## src/rtl/dino_collision_score.sv

```systemverilog
// Dino hitbox collision against two obstacles, IDLE/RUN/OVER game FSM,
// 4-digit BCD score with high score, and obstacle-generator run enable.
module dino_collision_score #(
   parameter int unsigned DINO_X_MIN = 20,
   parameter int unsigned DINO_X_MAX = 35,
   parameter int unsigned SCORE_DIV  = 8,
   parameter int unsigned OVER_HOLD  = 16
) (
   input  logic        clk,
   input  logic        rst_n,
   input  logic [8:0]  obstacle1_pos,
   input  logic [8:0]  obstacle2_pos,
   input  logic [2:0]  obstacle1_type,
   input  logic [2:0]  obstacle2_type,
   input  logic [5:0]  dino_y,
   input  logic        dino_duck,
   input  logic        start_btn,
   output logic [1:0]  game_state,
   output logic        obst_rst_n,
   output logic        collision,
   output logic [15:0] score,
   output logic [15:0] hi_score
);

   localparam int unsigned EXT_W  = 10;
   localparam int unsigned PRE_W  = (SCORE_DIV > 1) ? $clog2(SCORE_DIV) : 1;
   localparam int unsigned HOLD_W = $clog2(OVER_HOLD + 1);
   localparam logic [15:0] SCORE_MAX = 16'h9999;

   typedef enum logic [1:0] {
      S_IDLE = 2'd0,
      S_RUN  = 2'd1,
      S_OVER = 2'd2
   } state_t;

   state_t              state_q, state_d;
   logic                hit_q, start_q, coll_q, coll_d, obst_q, obst_d;
   logic [PRE_W-1:0]    pre_q, pre_d;
   logic [HOLD_W-1:0]   hold_q, hold_d;
   logic [15:0]         score_q, score_d, hi_q, hi_d;
   logic                hit_comb, start_rise;

   // One obstacle against the hitbox; pos+width is formed in 10 bits so it cannot wrap.
   function automatic logic obst_hit(input logic [8:0] pos, input logic [2:0] typ,
                                     input logic [5:0] y, input logic duck);
      logic [EXT_W-1:0] w;
      logic [EXT_W-1:0] right;
      logic [5:0]       h;
      logic             overlap;
      logic             vert;
      w       = typ[2] ? EXT_W'(12) : EXT_W'(8);
      right   = {1'b0, pos} + w - EXT_W'(1);
      overlap = (pos != 9'd0) && ({1'b0, pos} <= EXT_W'(DINO_X_MAX)) &&
                (right >= EXT_W'(DINO_X_MIN));
      h       = 6'd10 + {2'b00, typ[1:0], 2'b00};
      if (!typ[2])
         vert = (y < h);
      else if (!typ[1])
         vert = (y < 6'd16);
      else
         vert = !duck && (y < 6'd24);
      return overlap && vert;
   endfunction

   function automatic logic [15:0] bcd_inc(input logic [15:0] v);
      logic [15:0] r;
      logic        carry;
      r     = v;
      carry = 1'b1;
      for (int i = 0; i < 4; i++) begin
         if (carry) begin
            if (r[4*i +: 4] == 4'd9) begin
               r[4*i +: 4] = 4'd0;
            end else begin
               r[4*i +: 4] = r[4*i +: 4] + 4'd1;
               carry       = 1'b0;
            end
         end
      end
      return r;
   endfunction

   assign hit_comb   = obst_hit(obstacle1_pos, obstacle1_type, dino_y, dino_duck) |
                       obst_hit(obstacle2_pos, obstacle2_type, dino_y, dino_duck);
   assign start_rise = start_btn & ~start_q;

   // Next state, score/prescaler/hold updates and registered output values.
   always_comb begin
      state_d = state_q;
      pre_d   = pre_q;
      hold_d  = hold_q;
      score_d = score_q;
      hi_d    = hi_q;
      coll_d  = 1'b0;
      case (state_q)
         S_IDLE: begin
            if (start_rise) begin
               state_d = S_RUN;
               score_d = '0;
               pre_d   = '0;
            end
         end
         S_RUN: begin
            if (hit_q) begin
               // Increment is suppressed here so the frozen score is pre-collision.
               state_d = S_OVER;
               coll_d  = 1'b1;
               hold_d  = '0;
               if (score_q > hi_q)
                  hi_d = score_q;
            end else if (pre_q == PRE_W'(SCORE_DIV - 1)) begin
               pre_d = '0;
               if (score_q != SCORE_MAX)
                  score_d = bcd_inc(score_q);
            end else begin
               pre_d = pre_q + PRE_W'(1);
            end
         end
         S_OVER: begin
            if (hold_q != HOLD_W'(OVER_HOLD)) begin
               hold_d = hold_q + HOLD_W'(1);
            end else if (start_rise) begin
               state_d = S_RUN;
               score_d = '0;
               pre_d   = '0;
            end
         end
         default: state_d = S_IDLE;
      endcase
      obst_d = (state_d == S_RUN);
   end

   always_ff @(posedge clk or negedge rst_n) begin
      if (!rst_n) begin
         state_q <= S_IDLE;
         hit_q   <= 1'b0;
         start_q <= 1'b0;
         pre_q   <= '0;
         hold_q  <= '0;
         score_q <= '0;
         hi_q    <= '0;
         coll_q  <= 1'b0;
         obst_q  <= 1'b0;
      end else begin
         state_q <= state_d;
         hit_q   <= hit_comb;
         start_q <= start_btn;
         pre_q   <= pre_d;
         hold_q  <= hold_d;
         score_q <= score_d;
         hi_q    <= hi_d;
         coll_q  <= coll_d;
         obst_q  <= obst_d;
      end
   end

   assign game_state = state_q;
   assign obst_rst_n = obst_q;
   assign collision  = coll_q;
   assign score      = score_q;
   assign hi_score   = hi_q;

endmodule

```

## config.mk

```make
export PLATFORM = asap7
export DESIGN_NAME = dino_collision_score
export DESIGN_NICKNAME = d
export VERILOG_FILES = /design/src/rtl/dino_collision_score.sv
export SDC_FILE = /design/constraint.sdc
export NUM_CORES = 1
export LEC_CHECK = 0
export BUFFER_PORTS_ARGS = -buffer_cell BUFx2_ASAP7_75t_R
export CORE_AREA = 1 1 11.8 9.8
export CORNER = WC
export CTS_BUF_LIST = BUFx4_ASAP7_75t_R
export CTS_CLUSTER_DIAMETER = 40
export DETAILED_ROUTE_END_ITERATION = 16
export DIE_AREA = 0 0 12.8 10.8
export PLACE_DENSITY = 0.76
export RECOVER_POWER = 50
export SYNTH_ARGS = -nofsm -noshare
export SYNTH_HDL_FRONTEND = slang
export SYNTH_SLANG_ARGS = --single-unit
```

## constraint.sdc

```tcl
# times in ps, capacitances in fF
create_clock -name clk -period 520 [get_ports clk]
set_clock_uncertainty 20 [all_clocks]
set_input_delay 52 -clock clk [delete_from_list [all_inputs] [get_ports clk]]
set_output_delay 52 -clock clk [all_outputs]
set_load 1 [all_outputs]
```

; ---- Word level (Yosys, flattened, before mapping)
; Index checks and enable logic that the tools add are counted.
[classes]
addsub = 12
multipliers = 0
div = 0
magnitude_cmp = 9
n_eq_ne = 19
n_shift = 0
mux = 50
bitwise = 3
n_reduce_logical = 20
[op_table]
columns = cell, n
row1 = two-way mux 16 bit, 5
row2 = one-hot mux 16 bit (3 select lines), 1
row3 = two-way mux 4 bit, 7
row4 = two-way mux 1 bit, 23
row5 = adder 9 x 4 -> 10 bit, 2
row6 = greater-or-equal comparator 10 x 5 -> 1 bit (second input constant), 2
row7 = subtractor 10 x 1 -> 10 bit (second input constant), 2
row8 = <= comparator 9 x 6 -> 1 bit (second input constant), 2
row9 = two-way mux 3 bit, 6
row10 = inequality test 2 bit (second input constant), 9
row11 = AND reduction 6 bit, 3
row12 = nonzero test 9 bit, 2
row13 = adder 4 x 1 -> 4 bit (second input constant), 4
row14 = == test 4 bit (second input constant), 4
row15 = > comparator 16 bit, 1
row16 = inequality test 16 bit (second input constant), 1
row17 = < comparator 6 x 5 -> 1 bit, 2
row18 = < comparator 6 x 5 -> 1 bit (second input constant), 2
row19 = adder 4 x 4 -> 5 bit (first input constant), 2
row20 = two-way mux 5 bit, 2
row21 = one-hot mux 5 bit (2 select lines), 1
row22 = one-hot mux 3 bit (3 select lines), 1
row23 = AND reduction 3 bit, 3
row24 = logical AND 1 bit, 7
row25 = other kinds (16), 19
[word_totals]
register_bits = 46
latchBits = 0
ram_bits = 0
rom_bits = 0
input_bits = 34
out_inout_bits = 36
elab_cells = 125
mem_count = 0

; ---- Depth between registers and ports, before layout
; Gate-level depths: netlist (run 1).
[logic_depth]
depth_word = 21
mapped_depth = 11
depth_no_buf = 8

; ---- Least setup slack after synthesis (run 1)
; Ideal clock, no wire load.
[synth_path]
path_kind = reg2reg
from = reg score_q[13] (netlist: score[13])
to = reg hi_q[4] (netlist: hi_score[4])
arrival_time_ps = 500.0
path_slack_ps = -38.2
path_stages_with_launch = 10
period_less_slack_ps = 558.2
cell_sequence = DFFASRHQNx1 > BUFx2 > XOR2x2 > OR4x1 > OR4x1 > AO21x1 > NAND3x1 > OAI21x1 > BUFx3 > AOI21x1
[synth_via]
elab_chain_len = 2
[synth_rtl]
columns = item, line_no
row1 = start: declaration, 40  ; logic [15:0] score_q, score_d, hi_q, hi_d;
row2 = start signal: assignment, 150  ; score_q <= score_d;
row3 = > comparator 16 bit, 109  ; if (score_q > hi_q)
row4 = AND reduction 3 bit (no source line), n/a
row5 = end signal: assignment, 151  ; hi_q <= hi_d;
row6 = end: declaration, 40
; Every way passes these cells.
; A chain may end at the register's enable or synchronous reset.

; ---- Worst setup path in the final report (run 1)
[layout_path]
from = reg score_q[14] (netlist: score[14])
to = reg hi_q[2] (netlist: hi_score[2])
; Same word-level chain as after synthesis.

==> impl_metrics.csv, run 1 <==
group,metric,value,unit
drt,drt_iter0_drc,120,
sta,worst_slew_pin_slew,162,ps
critical_path,cp_data_arrival_time,565,ps
clock_tree,cts_tree,"done",
die,die_area,138,um2
synthesis,synth_seq_cells,45,
drt,drc,0,
global_route,globalRouteOverflowTotal,0,
critical_path,critPathTopFamily,"simple AND/OR/NAND/NOR gates",
worst_hold_path,hold_path_class,"input port to flop",
synthesis,mappedNetlistArea,45.1,um2
die,core.rowCount,32,
cells_and_area,layout-drive-gt1-share,46.8,%
clock_tree,cts_buffer_depth,2,
drt,m2_length,368,um
critical_path,path_cells,"XOR2x2 > OR4x1 > OR4x1 > AO21x1 > NAND3x2 > OAI21x1 > BUFx6f > AOI21x1",
sta,setup_viol,17,
cells_and_area,antenna_cells,0,
critical_path,path_buf_inv,1,
synthesis,synthCells,331,
sta,drv_slew,0,
clock_tree,clock-root-buffer,"BUFx4",
run_status,outcome,"complete, but fails checks",
drt,dr.pass1.iters,4,
drt,routed.top_layer,"M5",
clock_tree,cts.sinks,45,
global_route,grt_pass1_wl,1.58,mm
synthesis,async_flop_share,100,%
clock_tree,cts_max_level,2,
drt,drtAntennaViolNets,0,
sta,final_hold_viol_count,0,
synthesis,avgSynthCellArea,0.136,um2
critical_path,startpoint_type,"flop",
sta,rsz0062_at_grt,"yes",
critical_path,end_kind,"flop",
critical_path,cp.required,554,ps
sta,fin_crit,531,ps
power,power_density,8020,nW/um2
die,ios,70,
sta,max_freq,1880,MHz
cells_and_area,fillers,498,
cells_and_area,stdcell_count,568,
sta,fin_crit_sh,102,%
drt,wl_m3,462,um
critical_path,crit_top_cell,"OR4x1",
die,die_w,12.8,um
sta,timing.final.ws_setup,-11.2,ps
synthesis,ys_seq_area_share,37.8,%
synthesis,synth_cell_type_count,43,
sta,hold_slack,3.36,ps
cells_and_area,area_delta_synth_final,30.3,%
clock_tree,insertion_delay,84,ps
die,fp.dieH,10.8,um
placement,gp_congestion,0.538,
global_route,track_usage,8.87,%
drt,wl_per_cell,1.76,um
power,p_leak,0.666,uW
die,start_util,48.6,%
power,ir_worst_vdd,3.96,mV
die,coreArea,92.8,um2
global_route,grt_max_degree,24,
critical_path,crit_fanout,11,
drt,via_per_inst,6.64,
synthesis,synth_ff_type,"DFFASRHQNx1",
run_status,failed_checks,"setup timing",
drt,m4_wirelength,117,um
critical_path,slowest_stage,"DFFASRHQNx1",
flow_run,maxCapViolCount,0,
synthesis,yosys_warnings,1,
drt,routed_wirelength,1.00,mm
critical_path,crit_type,"flop to flop",
sta,fin_tns_setup,-71.9,ps
placement,dp.final_hpwl,778,um
drt,num_vias,3774,
global_route,grt_pass1_vias,3490,
placement,io_buffers,68,
cells_and_area,fin_nets,538,
clock_tree,cts_made_buffers,5,
critical_path,cpPeakStageDelay,106,ps
clock_tree,cts.clk_slew.worst_paths,35,ps
sta,slew-limit-headroom,49.3,%
placement,placed_cells,543,
-- sequential cells by signal (all words and copies together) (netlist names) --
register,flops
game_state,2
hold_q,5
collision,1
pre_q,3
score,16
hi_score,16
start_q,1
hit_q,1
-- power by group --
| group | switching, uW | internal [uW] | leakage [uW] |
|---|---|---|---|
| sequential | 24.3 | 108 | 0.0961 |
| combinational | 145 | 154 | 0.560 |
| clock | 25.4 | 14.7 | 0.0100 |
| total | 194 | 276 | 0.666 |
-- synth_stat cells (2+ instances only) --
cell	number	area [um2]
AND2x2	10	0.875
AND3x1	12	1.05
AND4x1	5	0.510
AO211x2	2	0.467
AO21x1	28	2.45
AO221x1	2	0.292
AO22x1	6	0.787
AO32x1	2	0.233
AOI21x1	18	2.10
AOI22x1	3	0.437
BUFx2	11	0.802
BUFx3	6	0.525
BUFx6f	3	0.437
DFFASRHQNx1	45	17.1
INVx1	51	2.23
INVx2	3	0.175
MAJx2	9	1.18
NAND2x1	11	0.962
NAND3x1	2	0.321
NOR2x1	5	0.437
NOR3x1	2	0.321
OA211x2	17	1.98
OA21x2	8	0.816
OAI21x1	7	0.816
OR2x2	6	0.525
OR2x4	2	0.233
OR3x1	10	0.875
OR4x1	9	0.919
OR5x1	5	0.583
OR5x2	3	0.394
XNOR2x2	5	0.802
XOR2x2	12	1.92
-- layout by cell type, fill, tap and decap left out, types with 3 or more instances in the layout --
cell type | Yosys | layout
BUFx2 | 11 | 132
OR5x2 | 3 | 3
OA21x2 | 8 | 9
DFFASRHQNx1 | 45 | 45
AND4x1 | 5 | 5
AOI22x1 | 3 | 3
OR3x1 | 10 | 10
NOR2x1 | 5 | 5
INVx2 | 3 | 7
OR4x1 | 9 | 9
AND3x1 | 12 | 12
TIEHIx1 | 1 | 45
XNOR2x2 | 5 | 5
OR2x2 | 6 | 6
BUFx4 | 0 | 5
AOI21x1 | 18 | 18
BUFx6f | 3 | 3
AND2x2 | 10 | 10
BUFx3 | 6 | 5
NAND2x1 | 11 | 11
OA211x2 | 17 | 17
XOR2x2 | 12 | 12
AO21x1 | 28 | 28
OAI21x1 | 7 | 7
INVx1 | 51 | 48
MAJx2 | 9 | 8
AO22x1 | 6 | 6
OR5x1 | 5 | 5
-- what timing repair did --
item | CTS | global route
pin swaps | 6 | 5
hold buffers | 4 | 0
hold endpoints to repair | 23 | 0
gates cloned | 1 | 1
setup buffers | 6 | 6
setup endpoints to repair | 15 | 26
resized for setup | 5 | 4
-- cell type report --
| cell class | instances | area (um2) | area share (%) |
|---|---|---|---|
| tie | 45 | 1.97 | 3.35 |
| clock buffer | 5 | 0.510 | 0.868 |
| tap | 64 | 1.87 | 3.18 |
| multi-input combinational | 212 | 24.2 | 41.2 |
| clock inverter | 2 | 0.131 | 0.223 |
| inverter | 55 | 2.54 | 4.32 |
| sequential | 45 | 17.1 | 29.0 |
| timing repair buffer | 140 | 10.5 | 17.9 |
-- worst register-to-register path, stage by stage (launching register included) --
cell and delay (ps):
DFFASRHQNx1 106, XOR2x2 48, OR4x1 70, OR4x1 80, AO21x1 54, NAND3x2 29
OAI21x1 25, BUFx6f 42, AOI21x1 29
-- per-layer routing --
layer,GRT usage [%],vias up
M5,3.01,0
M2,20.8,2005
M1,-,1451
M4,2.56,44
M6,0,0
M7,0,-
M3,17.0,274
-- cell families after synthesis --
logic type	share of synthesized area, %
xor+xnor	6.05
other cells	0.0970
flops	37.8
buf+inv	9.44
fa+ha+maj	2.62
simple gates	19.8
compound gates	24.1
-- stage by stage --
stage / utilization, % / cell area (um2) / worst slack, ps / total power, uW
3_5_place_dp: 60.8 / 56.5 / -5.23 / 418
2_1_floorplan: - / 47.3 / -32.1 / 339
4_1_cts: 62.7 / 58.2 / -5.38 / 467
6_report: 63.3 / 58.8 / -11.2 / 471
3_3_place_gp: 60.8 / 56.5 / -0.671 / 412
5_1_grt: 63.3 / 58.8 / -18.1 / 490
-- final timing paths --
check | cells past startpoint | slack (ps) | endpoint | start
setup / recovery | 8 | -11 | hi_score[2] | score[14]
hold / removal | 4 | 3 | hit_q | obstacle1_pos[8]
hold reg to reg | 1 | 69 | hi_score[9] | hi_score[9]
setup reg to reg | 8 | -11 | hi_score[2] | score[14]
max in group asynchronous | 3 | 411 | score[12] | rst_n
min in group asynchronous | 3 | 18 | hi_score[7] | rst_n
Power figures use the tool's default switching activity.
==> run 2, diff against run 1 <==
--- a/config.mk
+++ b/config.mk
@@ -12,7 +12,7 @@
 export CTS_CLUSTER_DIAMETER = 40
 export DETAILED_ROUTE_END_ITERATION = 16
 export DIE_AREA = 0 0 12.8 10.8
-export PLACE_DENSITY = 0.76
+export PLACE_DENSITY = 0.73
 export RECOVER_POWER = 50
 export SYNTH_ARGS = -nofsm -noshare
 export SYNTH_HDL_FRONTEND = slang
==> constraint.sdc (replaced) <==
# times in ps, capacitances in fF
create_clock -name clk -period 684 [get_ports clk]
set_clock_uncertainty 20 [all_clocks]
set_input_delay 68.4 -clock clk [delete_from_list [all_inputs] [get_ports clk]]
set_output_delay 68.4 -clock clk [all_outputs]
set_load 1 [all_outputs]
==> run 2 against run 1 <==
- non-clock buffer count is 64 lower
- fmax is 13% lower
- routed wire length is 11% lower
- sequential power is 14% lower
- core utilization is 6.0 points lower
- via count is 7.7% lower
- cell count is 12% lower
- first-iteration DRC count is 32% lower
- sequential cell count stayed put
- sequential share of layout area is 3.0 points higher
- the run now ends clean
==> impl_metrics.csv, run 2 (same netlist as run 1, synthesis figures left out) <==
group,metric,value,unit
power,comb_power_share,55.4,%
power,p_int,183,uW
drt,drtAntennaViolNets,0,
clock_tree,post-cts-setup-buffers,0,
clock_tree,insertion_delay,81,ps
sta,worst_slew_pin_slew,255,ps
sta,max_freq,1630,MHz
power,power.switching,134,uW
die,coreArea,92.8,um2
power,switching_share,42.2,%
sta,rsz0062_at_grt,"no",
global_route,grt_pass1_vias,3210,
clock_tree,cts_max_level,2,
power,p_leak,0.553,uW
power,ir_worst_vdd,2.55,mV
drt,wl_per_cell,1.78,um
die,die_w,12.8,um
worst_hold_path,hold_path_class,"input port to async pin",
sta,fin_crit,613,ps
placement,dp.final_hpwl,697,um
power,finalPower,318,uW
cells_and_area,multiInputGateArea,23.7,um2
drt,drc,0,
critical_path,cp_data_arrival_time,647,ps
cells_and_area,fillers,531,
critical_path,crit_type,"flop to flop",
critical_path,cpPeakStageDelay,121,ps
cells_and_area,area_delta_synth_final,18.0,%
critical_path,startpoint_type,"flop",
global_route,track_usage,8.04,%
die,core.rowCount,32,
cells_and_area,seqCellArea,17.1,um2
die,die_area,138,um2
sta,fin_crit_sh,89.6,%
clock_tree,cts.sinks,45,
die,ios,70,
die,start_util,48.6,%
drt,dr.pass1.iters,3,
clock_tree,post_cts_resized,0,
clock_tree,cts_tree,"done",
critical_path,end_kind,"flop",
critical_path,path_cells,"INVx1 > AND2x4 > AOI221x1 > INVx4 > NAND3x2 > OR5x2 > XNOR2x2 > AND2x2",
sta,slew-limit-headroom,20.3,%
power,clock_power_share,9.1,%
cells_and_area,fin_nets,472,
clock_tree,clock-root-buffer,"BUFx4",
critical_path,slowest_stage,"DFFASRHQNx1",
drt,routed_wirelength,893,um
clock_tree,cts_buffer_depth,2,
sta,setup_viol,0,
run_status,outcome,"completed",
critical_path,cp.required,719,ps
sta,fin_tns_setup,0,ps
placement,gp_congestion,0.531,
global_route,grt_max_degree,26,
clock_tree,cts_made_buffers,5,
cells_and_area,final_cell_mix,"BUFx2, INVx1, DFFASRHQNx1, TIEHIx1, AO21x1",
sta,final_hold_viol_count,0,
sta,hold_slack,0.904,ps
drt,drt_iter0_drc,82,
sta,drv_slew,0,
cells_and_area,final_common_cell,"BUFx2",
cells_and_area,layout-drive-gt1-share,37.5,%
clock_tree,cts_hold_buf,3,
power,seq_power_share,35.5,%
drt,via_per_inst,6.96,
power,power_density,5970,nW/um2
global_route,grt_pass1_wl,1.46,mm
global_route,globalRouteOverflowTotal,0,
flow_run,maxCapViolCount,0,
placement,io_buffers,68,
clock_tree,cts.clk_slew.worst_paths,38,ps
cells_and_area,antenna_cells,0,
drt,num_vias,3485,
die,fp.dieH,10.8,um
critical_path,crit_fanout,17,
## run 2: cell count changes in the layout (fill, tap and decap cells not counted), sizes merged
| cell | before | now |
|---|---|---|
| NAND3 | 4 | 3 |
| INV | 57 | 56 |
| OA21 | 9 | 8 |
| BUF | 145 | 81 |
## run 2: power groups by stage
| stage | combinational [uW] | clock, uW | sequential, uW |
|---|---|---|---|
| 5_1_grt | 185 | 31.2 | 115 |
| 3_5_place_dp | 176 | 0 | 114 |
| 2_1_floorplan | 151 | 0 | 105 |
| 6_report | 176 | 28.8 | 113 |
| 4_1_cts | 176 | 29.1 | 113 |
| 3_3_place_gp | 174 | 0 | 114 |
## run 2: stage by stage
stage | utilization, % | instance area (um2) | setup WS (ps) | instances
after floorplan | - | 47.0 | 126 | 375
after global placement | 56.5 | 52.4 | 93.2 | 492
after detailed placement | 56.5 | 52.4 | 91.0 | 492
after CTS | 57.3 | 53.2 | 87.1 | 501
after global routing | 57.3 | 53.2 | 49.7 | 501
final | 57.3 | 53.2 | 71.5 | 501
## run 2: worst max-delay path: cells and delay by family (launching register included)
kind	cells	cell delay [ps]
AND/OR/NAND/NOR	4	222
flip-flops	1	121
buffers and inverters	2	98
AO/OA/AOI/OAI	1	75
XOR/XNOR	1	47
## run 2: metal layers
layer / wire length (um) / vias to the layer above / share of wire, % / global-route usage [%]
M1: - / 1315 / - / -
M2: 345 / 1898 / 39 / 19.1
M3: 405 / 229 / 45 / 15.1
M4: 98 / 43 / 11 / 2.79
M5: 44 / 0 / 4.9 / 2.45
M6: 0 / 0 / 0 / 0
M7: 0 / - / 0 / 0
## run 2: path summary, 6_finish.rpt
| kind | start | to | slack (ps) | cells past startpoint |
|---|---|---|---|---|
| worst max-delay path | game_state[0] | score[7] | 71 | 8 |
| worst min-delay path | rst_n | hi_score[7] | 0.9 | 2 |
| worst max register to register | game_state[0] | score[7] | 71 | 8 |
| worst min register to register | hi_score[9] | hi_score[9] | 69 | 1 |
| max in group asynchronous | rst_n | hi_score[15] | 472 | 3 |
| min in group clk | obstacle1_pos[8] | hit_q | 19 | 4 |
## run 2: layout make-up
type / instances / area share [%]
sequential: 45 / 32.1
tap: 64 / 3.51
clock buffer: 5 / 0.959
timing repair buffer: 76 / 10.4
multi-input combinational: 210 / 44.6
inverter: 55 / 4.63
tie: 45 / 3.70
clock inverter: 1 / 0.110
==> run 3, diff against run 2 <==
--- a/config.mk
+++ b/config.mk
@@ -12,6 +12,7 @@
 export CTS_CLUSTER_DIAMETER = 40
 export DETAILED_ROUTE_END_ITERATION = 16
 export DIE_AREA = 0 0 12.8 10.8
+export MAX_ROUTING_LAYER = M5
 export PLACE_DENSITY = 0.73
 export RECOVER_POWER = 50
 export SYNTH_ARGS = -nofsm -noshare
==> constraint.sdc (replaced) <==
# times in ps, capacitances in fF
create_clock -name clk -period 575 [get_ports clk]
set_clock_uncertainty 20 [all_clocks]
set_input_delay 57.5 -clock clk [delete_from_list [all_inputs] [get_ports clk]]
set_output_delay 57.5 -clock clk [all_outputs]
set_load 1 [all_outputs]
==> run 3 against run 2 <==
- fmax increased by 10%
- via count increased by 3.0%
- combinational power rose by 37%
- cell count is 5.8% higher
- routed wire length rose by 7.6%
- register-to-register slack got worse by 54 ps
- die area is the same
- global-route usage increased by 3.5 points
==> impl_metrics.csv, run 3 (same netlist as run 1, synthesis figures left out) <==
group,metric,value,unit
drt,drc,0,
critical_path,r2r_end,"score[11]",
drt,dr.pass1.iters,4,
clock_tree,cts.clk_slew.worst_paths,40,ps
run_status,outcome,"completed",
critical_path,end_kind,"flop",
critical_path,cp_data_arrival_time,592,ps
die,die_w,12.8,um
sta,rsz0062_at_grt,"no",
die,coreArea,92.8,um2
drt,drt_iter0_drc,85,
cells_and_area,fillers,541,
cells_and_area,antenna_cells,0,
global_route,grt_pass1_vias,3522,
critical_path,rrSetupSlack,18,ps
flow_run,maxCapViolCount,0,
worst_hold_path,hold_path_class,"input port to flop",
cells_and_area,final_common_cell,"BUFx2",
clock_tree,insertion_delay,82,ps
worst_hold_path,min_to,"hit_q",
global_route,track_usage,11.6,%
critical_path,crit_fanout,13,
worst_hold_path,whs_path_depth,4,
clock_tree,cts_made_buffers,5,
sta,fin_crit_sh,96.9,%
die,ios,70,
die,core.rowCount,32,
placement,post_dp_cell_area,54.5,um2
die,fp.dieH,10.8,um
clock_tree,cts_buffer_depth,2,
placement,io_buffers,68,
global_route,grt_pass1_wl,1.61,mm
power,power_density,7190,nW/um2
global_route,globalRouteOverflowTotal,0,
die,start_util,48.6,%
placement,gp_congestion,0.575,
clock_tree,cts_tree,"done",
clock_tree,clock-root-buffer,"BUFx4",
sta,timing.final.ws_setup,17.9,ps
cells_and_area,area_delta_synth_final,22.9,%
clock_tree,cts.sinks,45,
placement,dp.final_hpwl,763,um
placement,dp_slack,16.1,ps
global_route,grt_max_degree,34,
sta,setup_viol,0,
critical_path,cp.required,610,ps
worst_hold_path,min-delay-start,"obstacle1_pos[8]",
cells_and_area,final_cell_mix,"BUFx2, INVx1, DFFASRHQNx1, TIEHIx1, AO21x1",
clock_tree,cts_max_level,2,
sta,max_freq,1800,MHz
sta,slew-limit-headroom,26.4,%
critical_path,startpoint_type,"flop",
sta,drv_slew,0,
drt,via_per_inst,6.77,
drt,routed_wirelength,961,um
drt,num_vias,3589,
critical_path,rr_worst_depth,7,
sta,fin_tns_setup,0,ps
drt,wl_per_cell,1.81,um
drt,drtAntennaViolNets,0,
power,finalPower,398,uW
cells_and_area,final_cell_area,55.4,um2
placement,placed_cells,520,
critical_path,startpoint,"score[10]",
power,p_leak,0.594,uW
sta,final_hold_viol_count,0,
critical_path,reg2reg_from,"score[10]",
cells_and_area,fin_nets,501,
power,ir_worst_vdd,3.67,mV
sta,worst_slew_pin_slew,235,ps
cells_and_area,layout-drive-gt1-share,41.4,%
die,die_area,138,um2
cells_and_area,stdcell_count,530,
critical_path,crit_type,"flop to flop",
sta,fin_crit,557,ps
[run 3: cell types whose count changed in the layout (fill, tap and decap cells not counted), sizes merged]
cell  previous run  this run
BUF             81       110
[run 3: layer usage]
layer / vias up / part of all wire (%) / global-route usage (%) / wire [um]
M3: 218 / 48 / 17.8 / 457
M6: 0 / 0 / - / 0
M4: 42 / 8.7 / 1.84 / 84
M7: - / 0 / - / 0
M5: 0 / 3.5 / 2.01 / 34
M1: 1373 / - / - / -
M2: 1956 / 40 / 21.6 / 384
[run 3: power by group]
part           leakage (uW)  internal [uW]  total, uW  switching, uW
Combinational         0.489            120        241            120
Sequential           0.0961           97.6        122           24.2
Clock               0.00896           12.8       35.2           22.5
Total                 0.594            231        398            167
[run 3: area by class of cell]
class,count,area [um2],share of cell area (%)
flip-flops and latches,45,17.1,30.8
inverters,55,2.46,4.45
well taps,64,1.87,3.37
tie cells,45,1.97,3.55
clock buffers,5,0.510,0.921
clock inverters,1,0.0583,0.105
multi-input cells,210,23.7,42.8
repair buffers,105,7.74,14.0
[run 3: stage by stage]
step	hold slack (ps)	util, %
finish	9.80	59.7
global route	9.55	59.7
CTS	8.40	59.5
detailed placement	49.5	58.7
global placement	49.1	58.7
floorplan	9.25	-
[run 3: what timing repair did]
item,CTS,global route
gates resized for setup,0,0
hold buffers,3,0
endpoints found under the setup margin,0,5
setup buffers,0,1
hold endpoints to repair,10,0
[run 3: worst max-delay path by stage]
stage	end	slack (ps)	cells after the start
floorplan	hi_score[4]	17	9
global placement	hi_score[0]	24	7
detailed placement	hi_score[0]	16	7
CTS	hi_score[0]	11	7
global route	score[7]	3	8
finish	score[11]	18	7
[run 3: critical path, stage by stage, from the launching register on]
cell	delay [ps]
DFFASRHQNx1	112
INVx1	36
OR4x1	79
OR5x1	90
NAND3x2	57
OR5x1	58
XNOR2x2	62
NOR2x2	15
